--- src/rtl/dma_engine_2a03_pkg.sv ---
// Shared types and constants for the 2A03 sprite/sample DMA engine.
package dma_engine_2a03_pkg;

    typedef enum logic [2:0] {
        DMA_ST_IDLE  = 3'd0,
        DMA_ST_HALT  = 3'd1,
        DMA_ST_ALIGN = 3'd2,
        DMA_ST_GET   = 3'd3,
        DMA_ST_PUT   = 3'd4,
        DMA_ST_DMC   = 3'd5
    } dma_state_t;

    localparam logic [15:0] DMA_TRIGGER_ADDR_DEF = 16'h4014;
    localparam logic [15:0] DMA_DST_ADDR_DEF     = 16'h2004;

    localparam logic DMA_CYC_GET = 1'b0;
    localparam logic DMA_CYC_PUT = 1'b1;

endpackage

--- src/rtl/dma_engine_2a03_parity.sv ---
// Free-running get/put cycle parity flop; reset starts on a get cycle.
module dma_cycle_parity
    import dma_engine_2a03_pkg::*;
(
    input  logic clock,
    input  logic nreset,
    output logic parity
);

    always_ff @(posedge clock or negedge nreset) begin
        if (!nreset) parity <= DMA_CYC_GET;
        else         parity <= ~parity;
    end

endmodule

--- src/rtl/dma_engine_2a03.sv ---
// Sprite/sample DMA beside cpu_2a03: snoops trigger writes, halts the CPU, copies one page.
// Optional sample-fetch channel enabled by defining DMA_DMC_CHANNEL_EN.
module dma_engine_2a03
    import dma_engine_2a03_pkg::*;
#(
    parameter int unsigned XFER_LEN     = 256,
    parameter logic [15:0] TRIGGER_ADDR = DMA_TRIGGER_ADDR_DEF,
    parameter logic [15:0] DST_ADDR     = DMA_DST_ADDR_DEF
) (
    input  logic        clock,
    input  logic        nreset,
    input  logic [15:0] cpu_addr,
    input  logic [7:0]  cpu_data_out,
    input  logic        cpu_rw,
    output logic        cpu_halt,
    output logic        dma_active,
    output logic [15:0] dma_addr,
    output logic [7:0]  dma_data_out,
    output logic        dma_rw,
    input  logic [7:0]  data_in,
`ifdef DMA_DMC_CHANNEL_EN
    input  logic        dmc_req,
    input  logic [15:0] dmc_addr,
    output logic        dmc_ack,
    output logic [7:0]  dmc_data,
`endif
    output logic        done
);

    localparam logic [8:0] LAST_COUNT = 9'(XFER_LEN - 1);

    dma_state_t  state, state_n;
    logic        parity;
    logic        trigger;
    logic        get_entry;
    logic [8:0]  count, count_n;
    logic [7:0]  page, page_n;
    logic        cpu_halt_n, dma_active_n, dma_rw_n, done_n;
    logic [15:0] dma_addr_n;
    logic [7:0]  dma_data_out_n;
`ifdef DMA_DMC_CHANNEL_EN
    logic        copy_run, copy_run_n;
    logic        dmc_dummy, dmc_dummy_n;
    logic        dmc_ack_n;
    logic [7:0]  dmc_data_n;
`endif

    dma_cycle_parity u_parity (
        .clock  (clock),
        .nreset (nreset),
        .parity (parity)
    );

    assign trigger = !cpu_rw && (cpu_addr == TRIGGER_ADDR);

    always_comb begin
        state_n        = state;
        count_n        = count;
        page_n         = page;
        dma_data_out_n = dma_data_out;
        done_n         = 1'b0;
        get_entry      = 1'b0;
`ifdef DMA_DMC_CHANNEL_EN
        copy_run_n     = copy_run;
        dmc_dummy_n    = 1'b0;
        dmc_ack_n      = 1'b0;
        dmc_data_n     = dmc_data;
`endif
        case (state)
            DMA_ST_IDLE: begin
                if (trigger) begin
                    page_n  = cpu_data_out;
                    count_n = '0;
                    state_n = DMA_ST_HALT;
`ifdef DMA_DMC_CHANNEL_EN
                    copy_run_n = 1'b1;
                end else if (dmc_req) begin
                    state_n = DMA_ST_HALT;
`endif
                end
            end
            DMA_ST_HALT: begin
                if (cpu_rw) begin
                    if (parity == DMA_CYC_PUT) state_n = DMA_ST_ALIGN;
                    else                       get_entry = 1'b1;
                end
            end
            DMA_ST_ALIGN: begin
`ifdef DMA_DMC_CHANNEL_EN
                // The dummy cycle after a fetch resumes without re-sampling dmc_req,
                // giving the requester the ack cycle to drop its level request.
                if (dmc_dummy) state_n = copy_run ? DMA_ST_GET : DMA_ST_IDLE;
                else           get_entry = 1'b1;
`else
                get_entry = 1'b1;
`endif
            end
            DMA_ST_GET: begin
                dma_data_out_n = data_in;
                state_n        = DMA_ST_PUT;
            end
            DMA_ST_PUT: begin
                if (count == LAST_COUNT) begin
                    count_n = '0;
                    done_n  = 1'b1;
                    state_n = DMA_ST_IDLE;
`ifdef DMA_DMC_CHANNEL_EN
                    copy_run_n = 1'b0;
`endif
                end else begin
                    count_n   = count + 9'd1;
                    get_entry = 1'b1;
                end
            end
`ifdef DMA_DMC_CHANNEL_EN
            DMA_ST_DMC: begin
                dmc_data_n  = data_in;
                dmc_ack_n   = 1'b1;
                dmc_dummy_n = 1'b1;
                state_n     = DMA_ST_ALIGN;
            end
`endif
            default: state_n = DMA_ST_IDLE;
        endcase

        if (get_entry) begin
`ifdef DMA_DMC_CHANNEL_EN
            if (dmc_req)       state_n = DMA_ST_DMC;
            else if (copy_run) state_n = DMA_ST_GET;
            else               state_n = DMA_ST_IDLE;
`else
            state_n = DMA_ST_GET;
`endif
        end

        // Bus outputs are registered from the next state so they change only on edges.
        cpu_halt_n   = (state_n != DMA_ST_IDLE);
        dma_active_n = 1'b0;
        dma_rw_n     = 1'b1;
        dma_addr_n   = '0;
        case (state_n)
            DMA_ST_GET: begin
                dma_active_n = 1'b1;
                dma_addr_n   = {page_n, count_n[7:0]};
            end
            DMA_ST_PUT: begin
                dma_active_n = 1'b1;
                dma_rw_n     = 1'b0;
                dma_addr_n   = DST_ADDR;
            end
`ifdef DMA_DMC_CHANNEL_EN
            DMA_ST_DMC: begin
                dma_active_n = 1'b1;
                dma_addr_n   = dmc_addr;
            end
`endif
            default: ;
        endcase
    end

    always_ff @(posedge clock or negedge nreset) begin
        if (!nreset) begin
            state        <= DMA_ST_IDLE;
            count        <= '0;
            page         <= '0;
            cpu_halt     <= 1'b0;
            dma_active   <= 1'b0;
            dma_addr     <= '0;
            dma_data_out <= '0;
            dma_rw       <= 1'b1;
            done         <= 1'b0;
`ifdef DMA_DMC_CHANNEL_EN
            copy_run     <= 1'b0;
            dmc_dummy    <= 1'b0;
            dmc_ack      <= 1'b0;
            dmc_data     <= '0;
`endif
        end else begin
            state        <= state_n;
            count        <= count_n;
            page         <= page_n;
            cpu_halt     <= cpu_halt_n;
            dma_active   <= dma_active_n;
            dma_addr     <= dma_addr_n;
            dma_data_out <= dma_data_out_n;
            dma_rw       <= dma_rw_n;
            done         <= done_n;
`ifdef DMA_DMC_CHANNEL_EN
            copy_run     <= copy_run_n;
            dmc_dummy    <= dmc_dummy_n;
            dmc_ack      <= dmc_ack_n;
            dmc_data     <= dmc_data_n;
`endif
        end
    end

endmodule
--- config.mk ---
export PLATFORM = asap7
export DESIGN_NAME = dma_engine_2a03
export DESIGN_NICKNAME = d
export VERILOG_FILES = /design/src/rtl/dma_engine_2a03_pkg.sv /design/src/rtl/dma_engine_2a03_parity.sv /design/src/rtl/dma_engine_2a03.sv
export SDC_FILE = /design/constraint.sdc
export NUM_CORES = 1
export LEC_CHECK = 0
export BUFFER_PORTS_ARGS = -buffer_cell BUFx2_ASAP7_75t_R
export CORE_AREA = 1 1 10 10.2
export CORNER = BC
export CTS_BUF_LIST = BUFx4_ASAP7_75t_R BUFx8_ASAP7_75t_R BUFx16f_ASAP7_75t_R
export DETAILED_ROUTE_END_ITERATION = 10
export DIE_AREA = 0 0 11 11.2
export GPL_TIMING_DRIVEN = 0
export PLACE_DENSITY = 0.66
export SETUP_SLACK_MARGIN = 2.0
export SLEW_MARGIN = 5
export SYNTH_ARGS = -nofsm -noshare
export SYNTH_HDL_FRONTEND = slang
export SYNTH_HIERARCHICAL = 1
export SYNTH_MINIMUM_KEEP_SIZE = 0
export SYNTH_SLANG_ARGS = --single-unit
--- constraint.sdc ---
# times in ps, capacitances in fF
create_clock -name clock -period 250 [get_ports clock]
set_clock_uncertainty 15 [all_clocks]
set_input_delay 25 -clock clock [delete_from_list [all_inputs] [get_ports clock]]
set_output_delay 25 -clock clock [all_outputs]
set_load 0.5 [all_outputs]
# Word level (Yosys, flattened, before mapping)

Cells that the tools add are included.

Add/sub/neg operators: 1
Multipliers: 0
Divide/modulo/power cells: 0
$lt $le $gt $ge: 0
Equal/unequal tests: 9
Shift operators: 0
Mux-type cells: 20
Bitwise logic cells: 1
Reduce and logical (&&, ||, !) cells: 7

Operator list:

| operator                                         | count |
|---|---|
| case mux 16 bit (2 select lines)                 | 1 |
| 2-to-1 mux 9 bit                                 | 2 |
| case mux 9 bit (2 select lines)                  | 1 |
| == test 16 x 15 -> 1 bit (second input constant) | 1 |
| 2-to-1 mux 8 bit                                 | 2 |
| 2-to-1 mux 3 bit                                 | 5 |
| case mux 3 bit (5 select lines)                  | 1 |
| adder 9 x 1 -> 9 bit (second input constant)     | 1 |
| == test 3 x 2 -> 1 bit (second input constant)   | 3 |
| == test 9 x 8 -> 1 bit (second input constant)   | 1 |
| 2-to-1 mux 1 bit                                 | 7 |
| == test 3 bit (second input constant)            | 2 |
| == test 3 x 1 -> 1 bit (second input constant)   | 1 |
| zero test 3 bit                                  | 1 |
| case mux 1 bit (3 select lines)                  | 1 |
| nonzero test 3 bit                               | 1 |
| != test 2 bit (second input constant)            | 1 |
| AND reduction 2 bit                              | 1 |
| nonzero test 2 bit                               | 1 |
| OR reduction 2 bit                               | 1 |
| logical AND 1 bit                                | 1 |
| zero test 1 bit                                  | 1 |
| NOT 1 bit                                        | 1 |

Register bits after elaboration: 49
Latch bits: 0
RAM bits: 0
ROM bits: 0
Bits of input ports: 35
Output and inout port bits: 28
Word-level logic and storage cells: 49
Memories: 0

# Logic depth before layout (Yosys ltp)

Gate-level depths: netlist of the first run.

Word-level depth: 8
Mapped depth: 6
Gate-level depth less buffers: 5

# By module

The synthesis of the first run kept the hierarchy.

By module, submodules not included:

| module           | times used | cells an instance | area an instance (sq um) | seq. area each (sq um) |
|---|---|---|---|---|
| dma_engine_2a03  | 1          | 201               | 31.114                   | 18.196 |
| dma_cycle_parity | 1          | 3                 | 0.496                    | 0.379 |

# Worst setup path before layout of the first run

OpenSTA, ideal clock, no wires.

Kind: reg-to-reg
From: register count[1]
To: register dma_addr[11]
Setup time: 5.9 ps
Data arrival time: 225.2 ps
Data required time: 229.1 ps
Slack: 3.8 ps
Stages on the path, launching flop included: 7
Buffers on the path: 1
Clock period less this slack: 246.2 ps
Cells stage by stage: DFFASRHQNx1 > OR5x1 > OR5x1 > AO32x1 > AO21x2 > BUFx6f > OA211x2

Word-level cells in the longest chain between the ends: 6
Elaborated cells on any way between the ends: 9
Classes of those cells: 3 x eq/ne; 6 x mux

Ends and longest elaborated chain:

| item                                                                                      | RTL line               | text |
|---|---|---|
| start: declaration                                                                        | dma_engine_2a03.sv:36  | `logic [8:0] count, count_n;` |
| start signal: assignment                                                                  | dma_engine_2a03.sv:180 | `count <= count_n;` |
| == test 9 x 8 -> 1 bit *                                                                  | dma_engine_2a03.sv:103 | `if (count == LAST_COUNT) begin` |
| 2-to-1 mux 3 bit / 2-to-1 mux 1 bit (equally long branches)                               | dma_engine_2a03.sv:103 |  |
| case mux 3 bit (5 select lines) / case mux 1 bit (3 select lines) (equally long branches) | dma_engine_2a03.sv:69  | `case (state)` |
| 2-to-1 mux 3 bit *                                                                        | dma_engine_2a03.sv:126 | `if (get_entry) begin` |
| == test 3 bit / == test 3 x 2 -> 1 bit (equally long branches)                            | dma_engine_2a03.sv:141 | `case (state_n)` |
| case mux 16 bit (2 select lines) *                                                        | dma_engine_2a03.sv:141 |  |
| net dma_addr_n[11]                                                                        | dma_engine_2a03.sv:39  | `logic [15:0] dma_addr_n;` |
| end signal: assignment                                                                    | dma_engine_2a03.sv:184 | `dma_addr <= dma_addr_n;` |
| end: declaration                                                                          | dma_engine_2a03.sv:17  | `output logic [15:0] dma_addr,` |

Mark *: on every way through the listed nets, which the timed path passes. The rest lies on a longest branch.
A chain may end at the register's enable or synchronous reset.

# Worst setup path after layout of the first run

From: register count[0]
To: register dma_addr[14]

Same word-level chain as after synthesis.

==> impl_metrics.py, run 1 <==
metrics = {
    "placed_design": {
        "numPortBuffers": 62,
        "place_congestion": 0.539,
        "dp_hpwl_um": 434,
        "place_ws_ps": -15.9,
        "dpl_cell_area_um2": 40.1,
        "dp.cells": 379,
    },
    "hold_path": {
        "hold_path.class": "in2reg",
        "min_to": "dma_data_out[7]",
        "whs_path_depth": 4,
        "min_from": "data_in[7]",
    },
    "critical_path": {
        "path_cells": "OR5x1, OR5x1, AO32x1, AO21x2, BUFx6f, OA211x2",
        "crit_slowest_cell": "DFFASRHQNx1",
        "crit_fanout": 10,
        "cp-end-kind": "register",
        "worstSetupPathType": "reg2reg",
        "path_buf_inv": 1,
        "cp_top_family": "compound AO/OA/AOI/OAI gates",
        "rr_startpoint": "count[0]",
        "start_kind": "register",
        "r2r_end": "dma_addr[14]",
        "max_stage_delay_ps": 46,
        "cp_common_cell": "OR5x1",
        "rr_worst_depth": 6,
        "cp.required_ps": 275,
        "r2r_setup_slack_ps": 9,
        "worst_ep_arrival_time_ps": 266,
    },
    "clock_tree": {
        "cts_buffers": 5,
        "root_buffer": "BUFx4",
        "tritoncts": "built",
        "clock_sinks": 49,
        "clkTransAtPathRegs_ps": 20,
        "htreeDepth": 2,
        "max-clock-path-buffers": 2,
        "clk_latency_ps": 43,
    },
    "routing": {
        "postRouteAntennaNets": 0,
        "wl_um": 580,
        "wl_m3_um": 291,
        "dr.pass1.iters": 3,
        "vias": 2337,
        "drc": 0,
        "drt-m2-wl_um": 207,
        "route.m4.wl_um": 39,
        "vias_per_cell": 5.56,
        "wire_per_inst_um": 1.38,
        "first_iter_violations": 52,
    },
    "grt": {
        "first_global_vias": 2317,
        "grt_start_max_net_pins": 50,
        "grtUsageTotal": 0.0601,
        "grt_pass1_wl_um": 959,
        "grt-ovfl-total": 0,
    },
    "power_and_ir_drop": {
        "p_int_mw": 0.606,
        "p_total_mw": 0.891,
        "seqPwrFrac": 0.426,
        "switchingPower_mw": 0.285,
        "power.density_nw_per_um2": 20600,
        "ir_worst_vdd_mv": 4.24,
        "p_clk_frac": 0.167,
        "combPwrFrac": 0.407,
        "swShare": 0.320,
        "total_leakage_power_nw": 21.2,
    },
    "floorplan": {
        "initial_utilization": 0.396,
        "dieArea_um2": 123,
        "die_x_um": 11,
        "io_pins": 63,
        "core-area_um2": 79.9,
        "die_h_um": 11.2,
        "row_count": 33,
    },
    "cells_and_area": {
        "fin_cells": 420,
        "nFillCells": 482,
        "nets": 388,
        "final_cell_area_um2": 43.3,
        "area_delta_synth_final_pct": 37.0,
        "drive_gt1_frac": 0.463,
        "final_cell_mix": "93 x BUFx2, 49 x DFFASRHQNx1, 49 x TIEHIx1",
        "n_antenna_cell": 0,
        "final_util": 0.542,
        "final_common_cell": "BUFx2",
    },
    "synth": {
        "syn_avg_cell_area_um2": 0.155,
        "syn_inst": 204,
        "yosysWarnings": 33,
        "ys_seq_area_frac": 0.588,
        "netlist_area_um2": 31.6,
        "ys_seq_elements": 49,
        "ys.flop_type": "DFFASRHQNx1",
        "async_flop_share": 1.00,
        "synth_cell_type_count": 28,
    },
    "timing": {
        "timing.final.crit_share": 0.965,
        "setup_slack_ps": 8.68,
        "max-slew-margin-rel": 0.500,
        "fin_crit_ps": 241,
        "rsz0062_at_grt": "false",
        "hold_viol": 0,
        "holdWs_ps": 1.24,
        "tightest_slew_ps": 160,
        "fmax_ghz": 4.14,
        "fin_tns_setup_ps": 0,
        "setup_viol": 0,
        "drv_slew": 0,
    },
    "outcome": {
        "status": "completed",
    },
    "run": {
        "cap_violations": 0,
    },
}
layer usage:
metal  track usage  part of all wire
M2           0.116              0.36
M3           0.130              0.50
M4          0.0156             0.067
M5          0.0319             0.072
M6               0                 0
M7               0                 0
Yosys cell counts (2+ instances only):
| library cell | instances | area [um^2] |
|---|---|---|
| AND2x2 | 13 | 1.14 |
| AND3x1 | 5 | 0.437 |
| AO21x1 | 14 | 1.22 |
| AO32x1 | 2 | 0.233 |
| BUFx2 | 4 | 0.292 |
| DFFASRHQNx1 | 49 | 18.6 |
| INVx1 | 43 | 1.88 |
| NAND2x1 | 9 | 0.787 |
| NOR2x1 | 2 | 0.175 |
| OA211x2 | 10 | 1.17 |
| OA21x2 | 18 | 1.84 |
| OAI21x1 | 6 | 0.700 |
| OR2x2 | 4 | 0.350 |
| OR2x4 | 3 | 0.350 |
| OR3x1 | 3 | 0.262 |
| OR3x4 | 2 | 0.262 |
| OR4x1 | 2 | 0.204 |
| OR5x1 | 4 | 0.467 |
| TIEHIx1 | 2 | 0.0875 |
registers in the layout, summed over array words and instances, names as in the netlist:
signal / count
cpu_halt: 1
done: 1
state: 3
dma_rw: 1
dma_data_out: 8
dma_active: 1
page: 8
u_parity/parity: 1
count: 9
dma_addr: 16
worst max path at each step:
stage | slack, ps | from | to | cells past startpoint
after detailed placement | -16 | count[1] | dma_addr[14] | 6
after floorplan | 4 | count[1] | dma_addr[11] | 6
after global routing | 4 | count[1] | dma_addr[14] | 6
after CTS | 7 | count[4] | dma_addr[14] | 6
after global placement | -15 | count[1] | dma_addr[11] | 6
final | 9 | count[0] | dma_addr[14] | 6
kinds of logic (layout without fill, tap and decap cells):
logic type             after synthesis  count (layout)  synth area share
AOI/OAI and AO/OA                   54              54             0.182
and+or+nand+nor                     50              50             0.152
DFF                                 49              49             0.588
buffers and inverters               49             152            0.0756
other                                2              49           0.00277
power by group through the flow:
| stage | logic, mW | registers (mW) | clock network (mW) |
|---|---|---|---|
| finish | 0.362 | 0.380 | 0.149 |
| global route | 0.384 | 0.383 | 0.159 |
| CTS | 0.366 | 0.380 | 0.153 |
| detailed placement | 0.335 | 0.398 | 0 |
| global placement | 0.333 | 0.397 | 0 |
| floorplan | 0.227 | 0.393 | 0 |
repair_timing:
item	CTS	global route
resized for setup	0	0
setup buffers	5	1
endpoints found under the hold margin	36	1
endpoints found under the setup margin	16	3
hold buffers	26	1
pin swaps	1	0
layout make-up:
type	count	area (um^2)	area share
sequential	49	18.6	0.429
multi-input combinational	104	10.6	0.244
timing repair buffer	95	7.01	0.162
tie	49	2.14	0.0495
inverter	44	1.95	0.0451
tap	66	1.92	0.0444
clock buffer	5	0.510	0.0118
buffer	5	0.437	0.0101
clock inverter	3	0.204	0.00471
worst min-delay path: cells and delay by family:
| kind | cells | cell delay [ps] |
|---|---|---|
| simple gates | 1 | 13 |
| compound gates | 1 | 12 |
| buf+inv | 2 | 22 |
No activity file was read; power rests on OpenSTA's default activity.
==> run 2, diff against run 1 <==
BUFFER_PORTS_ARGS = -buffer_cell BUFx4_ASAP7_75t_R   (was -buffer_cell BUFx2_ASAP7_75t_R)
PLACE_DENSITY = 0.65   (was 0.66)
SYNTH_HIERARCHICAL = unset   (was 1)
SYNTH_MINIMUM_KEEP_SIZE = unset   (was 0)
==> run 2 against run 1 <==
Net effect: maximum frequency is 0.33% higher; highest routed layer unchanged; worst hold slack better by 0.89 ps; flip-flop and latch count stayed put; critical path depth stayed put; count of clock-buffer cells in the layout is 2 higher; area after synthesis is 1.2% lower; wire length is 1.0% higher; sequential share of layout area is 1.8 points lower; largest power group is now combinational cells; worst setup slack better by 0.79 ps; die area stayed put; register-to-register slack hardly changed.
==> impl_metrics.py, run 2 <==
metrics = {
    "clock_tree": {
        "htreeDepth": 2,
        "clock_sinks": 49,
        "max-clock-path-buffers": 2,
        "root_buffer": "BUFx4",
        "cts.repair.resized": 0,
        "cts_buffers": 5,
        "tritoncts": "built",
        "clk_latency_ps": 43,
        "clkTransAtPathRegs_ps": 19,
    },
    "grt": {
        "grtUsageTotal": 0.0629,
        "grt-ovfl-total": 0,
        "grt_pass1_wl_um": 1010,
        "grt_start_max_net_pins": 49,
        "first_global_vias": 2315,
    },
    "critical_path": {
        "cp.required_ps": 274,
        "worstSetupPathType": "reg2reg",
        "r2r_setup_slack_ps": 9,
        "worst_ep_arrival_time_ps": 265,
        "crit_fanout": 10,
        "cp-end-kind": "register",
        "start_kind": "register",
    },
    "power_and_ir_drop": {
        "p_clk_frac": 0.174,
        "power.density_nw_per_um2": 21100,
        "combPwrFrac": 0.428,
        "swShare": 0.295,
        "total_leakage_power_nw": 22.7,
        "p_int_mw": 0.674,
        "switchingPower_mw": 0.281,
        "seqPwrFrac": 0.398,
        "ir_worst_vdd_mv": 4.37,
    },
    "routing": {
        "drc": 0,
        "first_iter_violations": 54,
        "wl_um": 586,
        "wire_per_inst_um": 1.39,
        "dr.pass1.iters": 3,
        "postRouteAntennaNets": 0,
        "vias": 2310,
        "vias_per_cell": 5.47,
    },
    "synth": {
        "syn_avg_cell_area_um2": 0.155,
        "yosysMostFrequentCell": "DFFASRHQNx1",
        "yosysTopAreaCellShare": 0.594,
        "netlist_area_um2": 31.2,
        "yosysTopAreaCell": "DFFASRHQNx1",
        "ys_seq_elements": 49,
        "async_flop_share": 1.00,
        "synth_comb_area_leader": "compound AO/OA/AOI/OAI gates",
        "syn_inst": 201,
        "synth-simple-area-share": 0.145,
        "synth_common_cells": "49 x DFFASRHQNx1, 42 x INVx1, 18 x OA21x2",
        "synth_compound_area_frac": 0.187,
        "synth.top_cells.by_area": "DFFASRHQNx1 59%, INVx1 5.9%, OA21x2 5.9%",
        "yosysWarnings": 1,
        "ys_seq_area_frac": 0.594,
        "synth-xor-area-share": 0,
        "synth_cell_type_count": 23,
        "synth-adder-area-share": 0,
        "ys.flop_type": "DFFASRHQNx1",
    },
    "timing": {
        "fin_crit_ps": 241,
        "holdWs_ps": 2.13,
        "drv_slew": 0,
        "rsz0062_at_grt": "false",
        "hold_viol": 0,
        "max-slew-margin-rel": 0.492,
        "tightest_slew_ps": 162,
        "fmax_ghz": 4.16,
        "setup_slack_ps": 9.47,
        "fin_tns_setup_ps": 0,
        "timing.final.crit_share": 0.962,
        "setup_viol": 0,
    },
    "cells_and_area": {
        "reg_top3": "dma_addr x16, count x9",
        "final_cell_mix": "68 x BUFx4, 49 x DFFASRHQNx1, 49 x TIEHIx1",
        "nFillCells": 445,
        "largest_reg_flops": 16,
        "nets": 390,
        "largest-register": "dma_addr",
        "area_delta_synth_final_pct": 44.8,
        "drive_gt1_frac": 0.455,
        "final_common_cell": "BUFx4",
        "n_antenna_cell": 0,
        "final_cell_area_um2": 45.3,
        "fin_cells": 422,
    },
    "floorplan": {
        "initial_utilization": 0.391,
        "row_count": 33,
        "core-area_um2": 79.9,
        "die_h_um": 11.2,
        "dieArea_um2": 123,
        "die_x_um": 11,
        "io_pins": 63,
    },
    "placed_design": {
        "dp.cells": 377,
        "dpl_cell_area_um2": 41.6,
        "dp_hpwl_um": 422,
        "place_congestion": 0.549,
        "place_ws_ps": -15.2,
        "numPortBuffers": 62,
    },
    "run": {
        "cap_violations": 0,
    },
    "hold_path": {
        "hold_path.class": "in2reg",
    },
    "outcome": {
        "status": "completed",
    },
}
-- run 2: changes by cell type in the layout (fill, tap and decap cells not counted), sizes merged --
| cell | change |
|---|---|
| BUF | +6 |
| AO21 | +1 |
| AND3 | -1 |
| INV | -4 |
| OR2 | -1 |
| NOR2 | +1 |
-- run 2: stage by stage --
stage	total power, mW	utilization
floorplan	0.610	-
global placement	0.764	0.521
detailed placement	0.767	0.521
CTS	0.963	0.566
global route	0.992	0.567
finish	0.955	0.567
-- run 2: cells by family (layout without fill, tap and decap cells) --
logic type | count (synthesis) | after routing
buf+inv | 47 | 154
other cells | 1 | 49
flops | 49 | 49
simple gates | 49 | 49
compound gates | 55 | 55
-- run 2: worst max-delay path, stage by stage (launching register included) --
cell,delay (ps)
DFFASRHQNx1,53
OR5x1,35
OR5x1,34
AO32x1,29
AO21x2,25
BUFx6f,17
OA211x2,28
-- run 2: layout make-up --
type                            instances  area (um^2)  area share
Tap cell                               66         1.92      0.0425
Clock buffer                            7        0.787      0.0174
Sequential cell                        49         18.6       0.410
Clock inverter                          1       0.0729     0.00161
Timing Repair Buffer                   99         9.13       0.202
Inverter                               42         1.84      0.0406
Buffer                                  5        0.437     0.00966
Tie cell                               49         2.14      0.0474
Multi-Input combinational cell        104         10.4       0.229
-- run 2: power by group through the flow --
stage	Sequential, mW	Clock, mW	Combinational [mW]
6_report	0.380	0.166	0.409
5_1_grt	0.383	0.178	0.431
4_1_cts	0.380	0.170	0.412
3_5_place_dp	0.398	0	0.369
3_3_place_gp	0.397	0	0.367
2_1_floorplan	0.393	0	0.217
-- run 2: worst paths after layout --
check | startpoint | cells past startpoint | to
min in group asynchronous | nreset | 5 | dma_rw
max in group asynchronous | nreset | 5 | count[5]
hold reg to reg | u_parity.parity | 0 | u_parity.parity
setup / recovery | count[3] | 6 | dma_addr[11]
hold / removal | cpu_data_out[4] | 3 | dma_addr[12]
setup reg to reg | count[3] | 6 | dma_addr[11]
-- run 2: routing by layer --
metal / routed length (um) / vias to the layer above / part of all wire / global-route usage
M3: 290 / 114 / 0.49 / 0.129
M1: - / 913 / - / -
M7: 0 / - / 0 / 0
M6: 0 / 0 / 0 / 0
M5: 33 / 0 / 0.056 / 0.0278
M4: 52 / 41 / 0.089 / 0.0260
M2: 210 / 1242 / 0.36 / 0.126
-- run 2: what timing repair did --
action / in CTS / in global routing
hold endpoints to repair: 73 / 0
setup buffers: 6 / 1
endpoints found under the setup margin: 16 / 3
pin swaps: 1 / 0
hold buffers: 30 / 0
==> run 3, diff against run 2 <==
REMOVE_ABC_BUFFERS = 1   (was unset)
==> run 3 against run 2 <==
Net effect: combinational power decreased by 4%; global-route usage increased by 0.079 points; core utilization decreased by 0.82 points; sequential power about the same; maximum frequency decreased by 0.43%; critical path depth decreased by 1; largest cell class unchanged; highest routed layer unchanged.
==> impl_metrics.py, run 3 (synthesized netlist as in run 2, its figures left out) <==
metrics = {
    "critical_path": {
        "rr_startpoint": "state[0]",
        "crit_fanout": 21,
        "worstSetupPathType": "reg2reg",
        "worst_ep_arrival_time_ps": 257,
        "r2r_setup_slack_ps": 8,
        "worstSetupStartpoint": "state[0]",
        "cp.required_ps": 265,
        "rr_worst_depth": 5,
        "r2r_end": "dma_addr[9]",
        "start_kind": "register",
        "worstSetupEndpoint": "dma_addr[9]",
        "cp-end-kind": "register",
    },
    "clock_tree": {
        "clock_sinks": 49,
        "tritoncts": "built",
        "max-clock-path-buffers": 2,
        "clk_latency_ps": 43,
        "root_buffer": "BUFx4",
        "htreeDepth": 2,
        "clkTransAtPathRegs_ps": 20,
        "cts_buffers": 5,
    },
    "routing": {
        "vias_per_cell": 5.64,
        "wl_m3_um": 309,
        "route.m4.wl_um": 44,
        "dr.pass1.iters": 3,
        "vias": 2337,
        "postRouteAntennaNets": 0,
        "drc": 0,
        "wire_per_inst_um": 1.47,
        "wl_um": 609,
        "first_iter_violations": 65,
        "drt-m2-wl_um": 214,
    },
    "run": {
        "cap_violations": 0,
    },
    "grt": {
        "grtUsageTotal": 0.0637,
        "grt-ovfl-total": 0,
        "first_global_vias": 2274,
        "top_usage_layer": "M3",
        "grtUsagem4": 0.0159,
        "grt_pass1_wl_um": 1010,
        "grt_start_max_net_pins": 49,
        "grt_use_m3": 0.137,
        "use_m2": 0.127,
    },
    "timing": {
        "setup_viol": 0,
        "fmax_ghz": 4.14,
        "hold_viol": 0,
        "tightest_slew_ps": 159,
        "drv_slew": 0,
        "rsz0062_at_grt": "false",
        "fin_crit_ps": 242,
        "holdWs_ps": 1.90,
        "timing.final.crit_share": 0.966,
        "max-slew-margin-rel": 0.502,
    },
    "cells_and_area": {
        "fin_cells": 414,
        "largest-register": "dma_addr",
        "area_delta_synth_final_pct": 42.7,
        "multi_input_area_um2": 10.5,
        "largest_reg_flops": 16,
        "n_antenna_cell": 0,
        "final_common_cell": "BUFx4",
        "seq_area_um2": 18.6,
        "drive_gt1_frac": 0.445,
        "final_cell_mix": "68 x BUFx4, 49 x DFFASRHQNx1, 49 x TIEHIx1",
        "nets": 382,
        "reg_top3": "dma_addr x16, count x9",
        "nFillCells": 437,
    },
    "power_and_ir_drop": {
        "ir_worst_vdd_mv": 5.14,
        "power.density_nw_per_um2": 21100,
        "total_leakage_power_nw": 22.0,
    },
    "floorplan": {
        "initial_utilization": 0.391,
        "die_x_um": 11,
        "core-area_um2": 79.9,
        "dieArea_um2": 123,
        "row_count": 33,
        "die_h_um": 11.2,
        "io_pins": 63,
    },
    "placed_design": {
        "place_congestion": 0.533,
        "dp_hpwl_um": 424,
        "dp.cells": 372,
        "numPortBuffers": 62,
    },
    "outcome": {
        "status": "completed",
    },
    "hold_path": {
        "hold_path.class": "in2reg",
    },
}
-- run 3: changes by cell type in the layout (fill, tap and decap cells not counted), sizes merged --
cell | before | now
AO21 | 16 | 17
BUF | 111 | 102
-- run 3: through the flow --
step / TNS (ps) / total power [mW] / util / setup slack [ps] / cell area (um^2)
CTS: 0 / 0.947 / 0.557 / 4.40 / 44.5
global placement: -127 / 0.752 / 0.515 / -11.0 / 41.2
detailed placement: -148 / 0.756 / 0.515 / -12.4 / 41.2
finish: 0 / 0.942 / 0.558 / 8.42 / 44.6
floorplan: 0 / 0.597 / - / 9.21 / 32.9
global route: 0 / 0.979 / 0.558 / 3.03 / 44.6
-- run 3: how the worst min path moves through the flow --
stage / start / to / depth (start not counted)
CTS: cpu_rw / state[1] / 4
finish: cpu_data_out[4] / dma_addr[12] / 3
detailed placement: u_parity.parity / u_parity.parity / 0
floorplan: nreset / dma_rw / 0
global placement: u_parity.parity / u_parity.parity / 0
global route: cpu_data_out[2] / dma_addr[10] / 3
-- run 3: cell type report --
cell class,instances,area share
Clock buffer,7,0.0177
Clock inverter,1,0.00163
Sequential cell,49,0.416
Inverter,42,0.0412
Tap cell,66,0.0432
Tie cell,49,0.0481
Multi-Input combinational cell,105,0.235
Timing Repair Buffer,95,0.197
-- run 3: routing by layer --
layer | vias up | share of wire
M7 | - | 0
M6 | 0 | 0
M5 | 0 | 0.069
M4 | 50 | 0.072
M3 | 137 | 0.51
M2 | 1251 | 0.35
M1 | 899 | -
-- run 3: report_power, final --
group          total [mW]  internal, mW  switching (mW)
clock network       0.169        0.0777          0.0908
logic               0.392         0.232           0.160
registers           0.382         0.349          0.0326
total               0.942         0.659           0.283
-- run 3: critical path, stage by stage, from the launching register on --
cell and delay (ps):
DFFASRHQNx1 53, NAND2x1 16, OR5x1 47, OR3x2 51, NAND2x1 19, OA211x2 22
-- run 3: repair_timing --
item                                    CTS  global route
setup buffers                             3             1
hold buffers                             29             0
endpoints found under the setup margin   22            10
hold endpoints to repair                 72             0
pin swaps                                 0             1
resized for setup                         2             0
gates cloned                              1             0
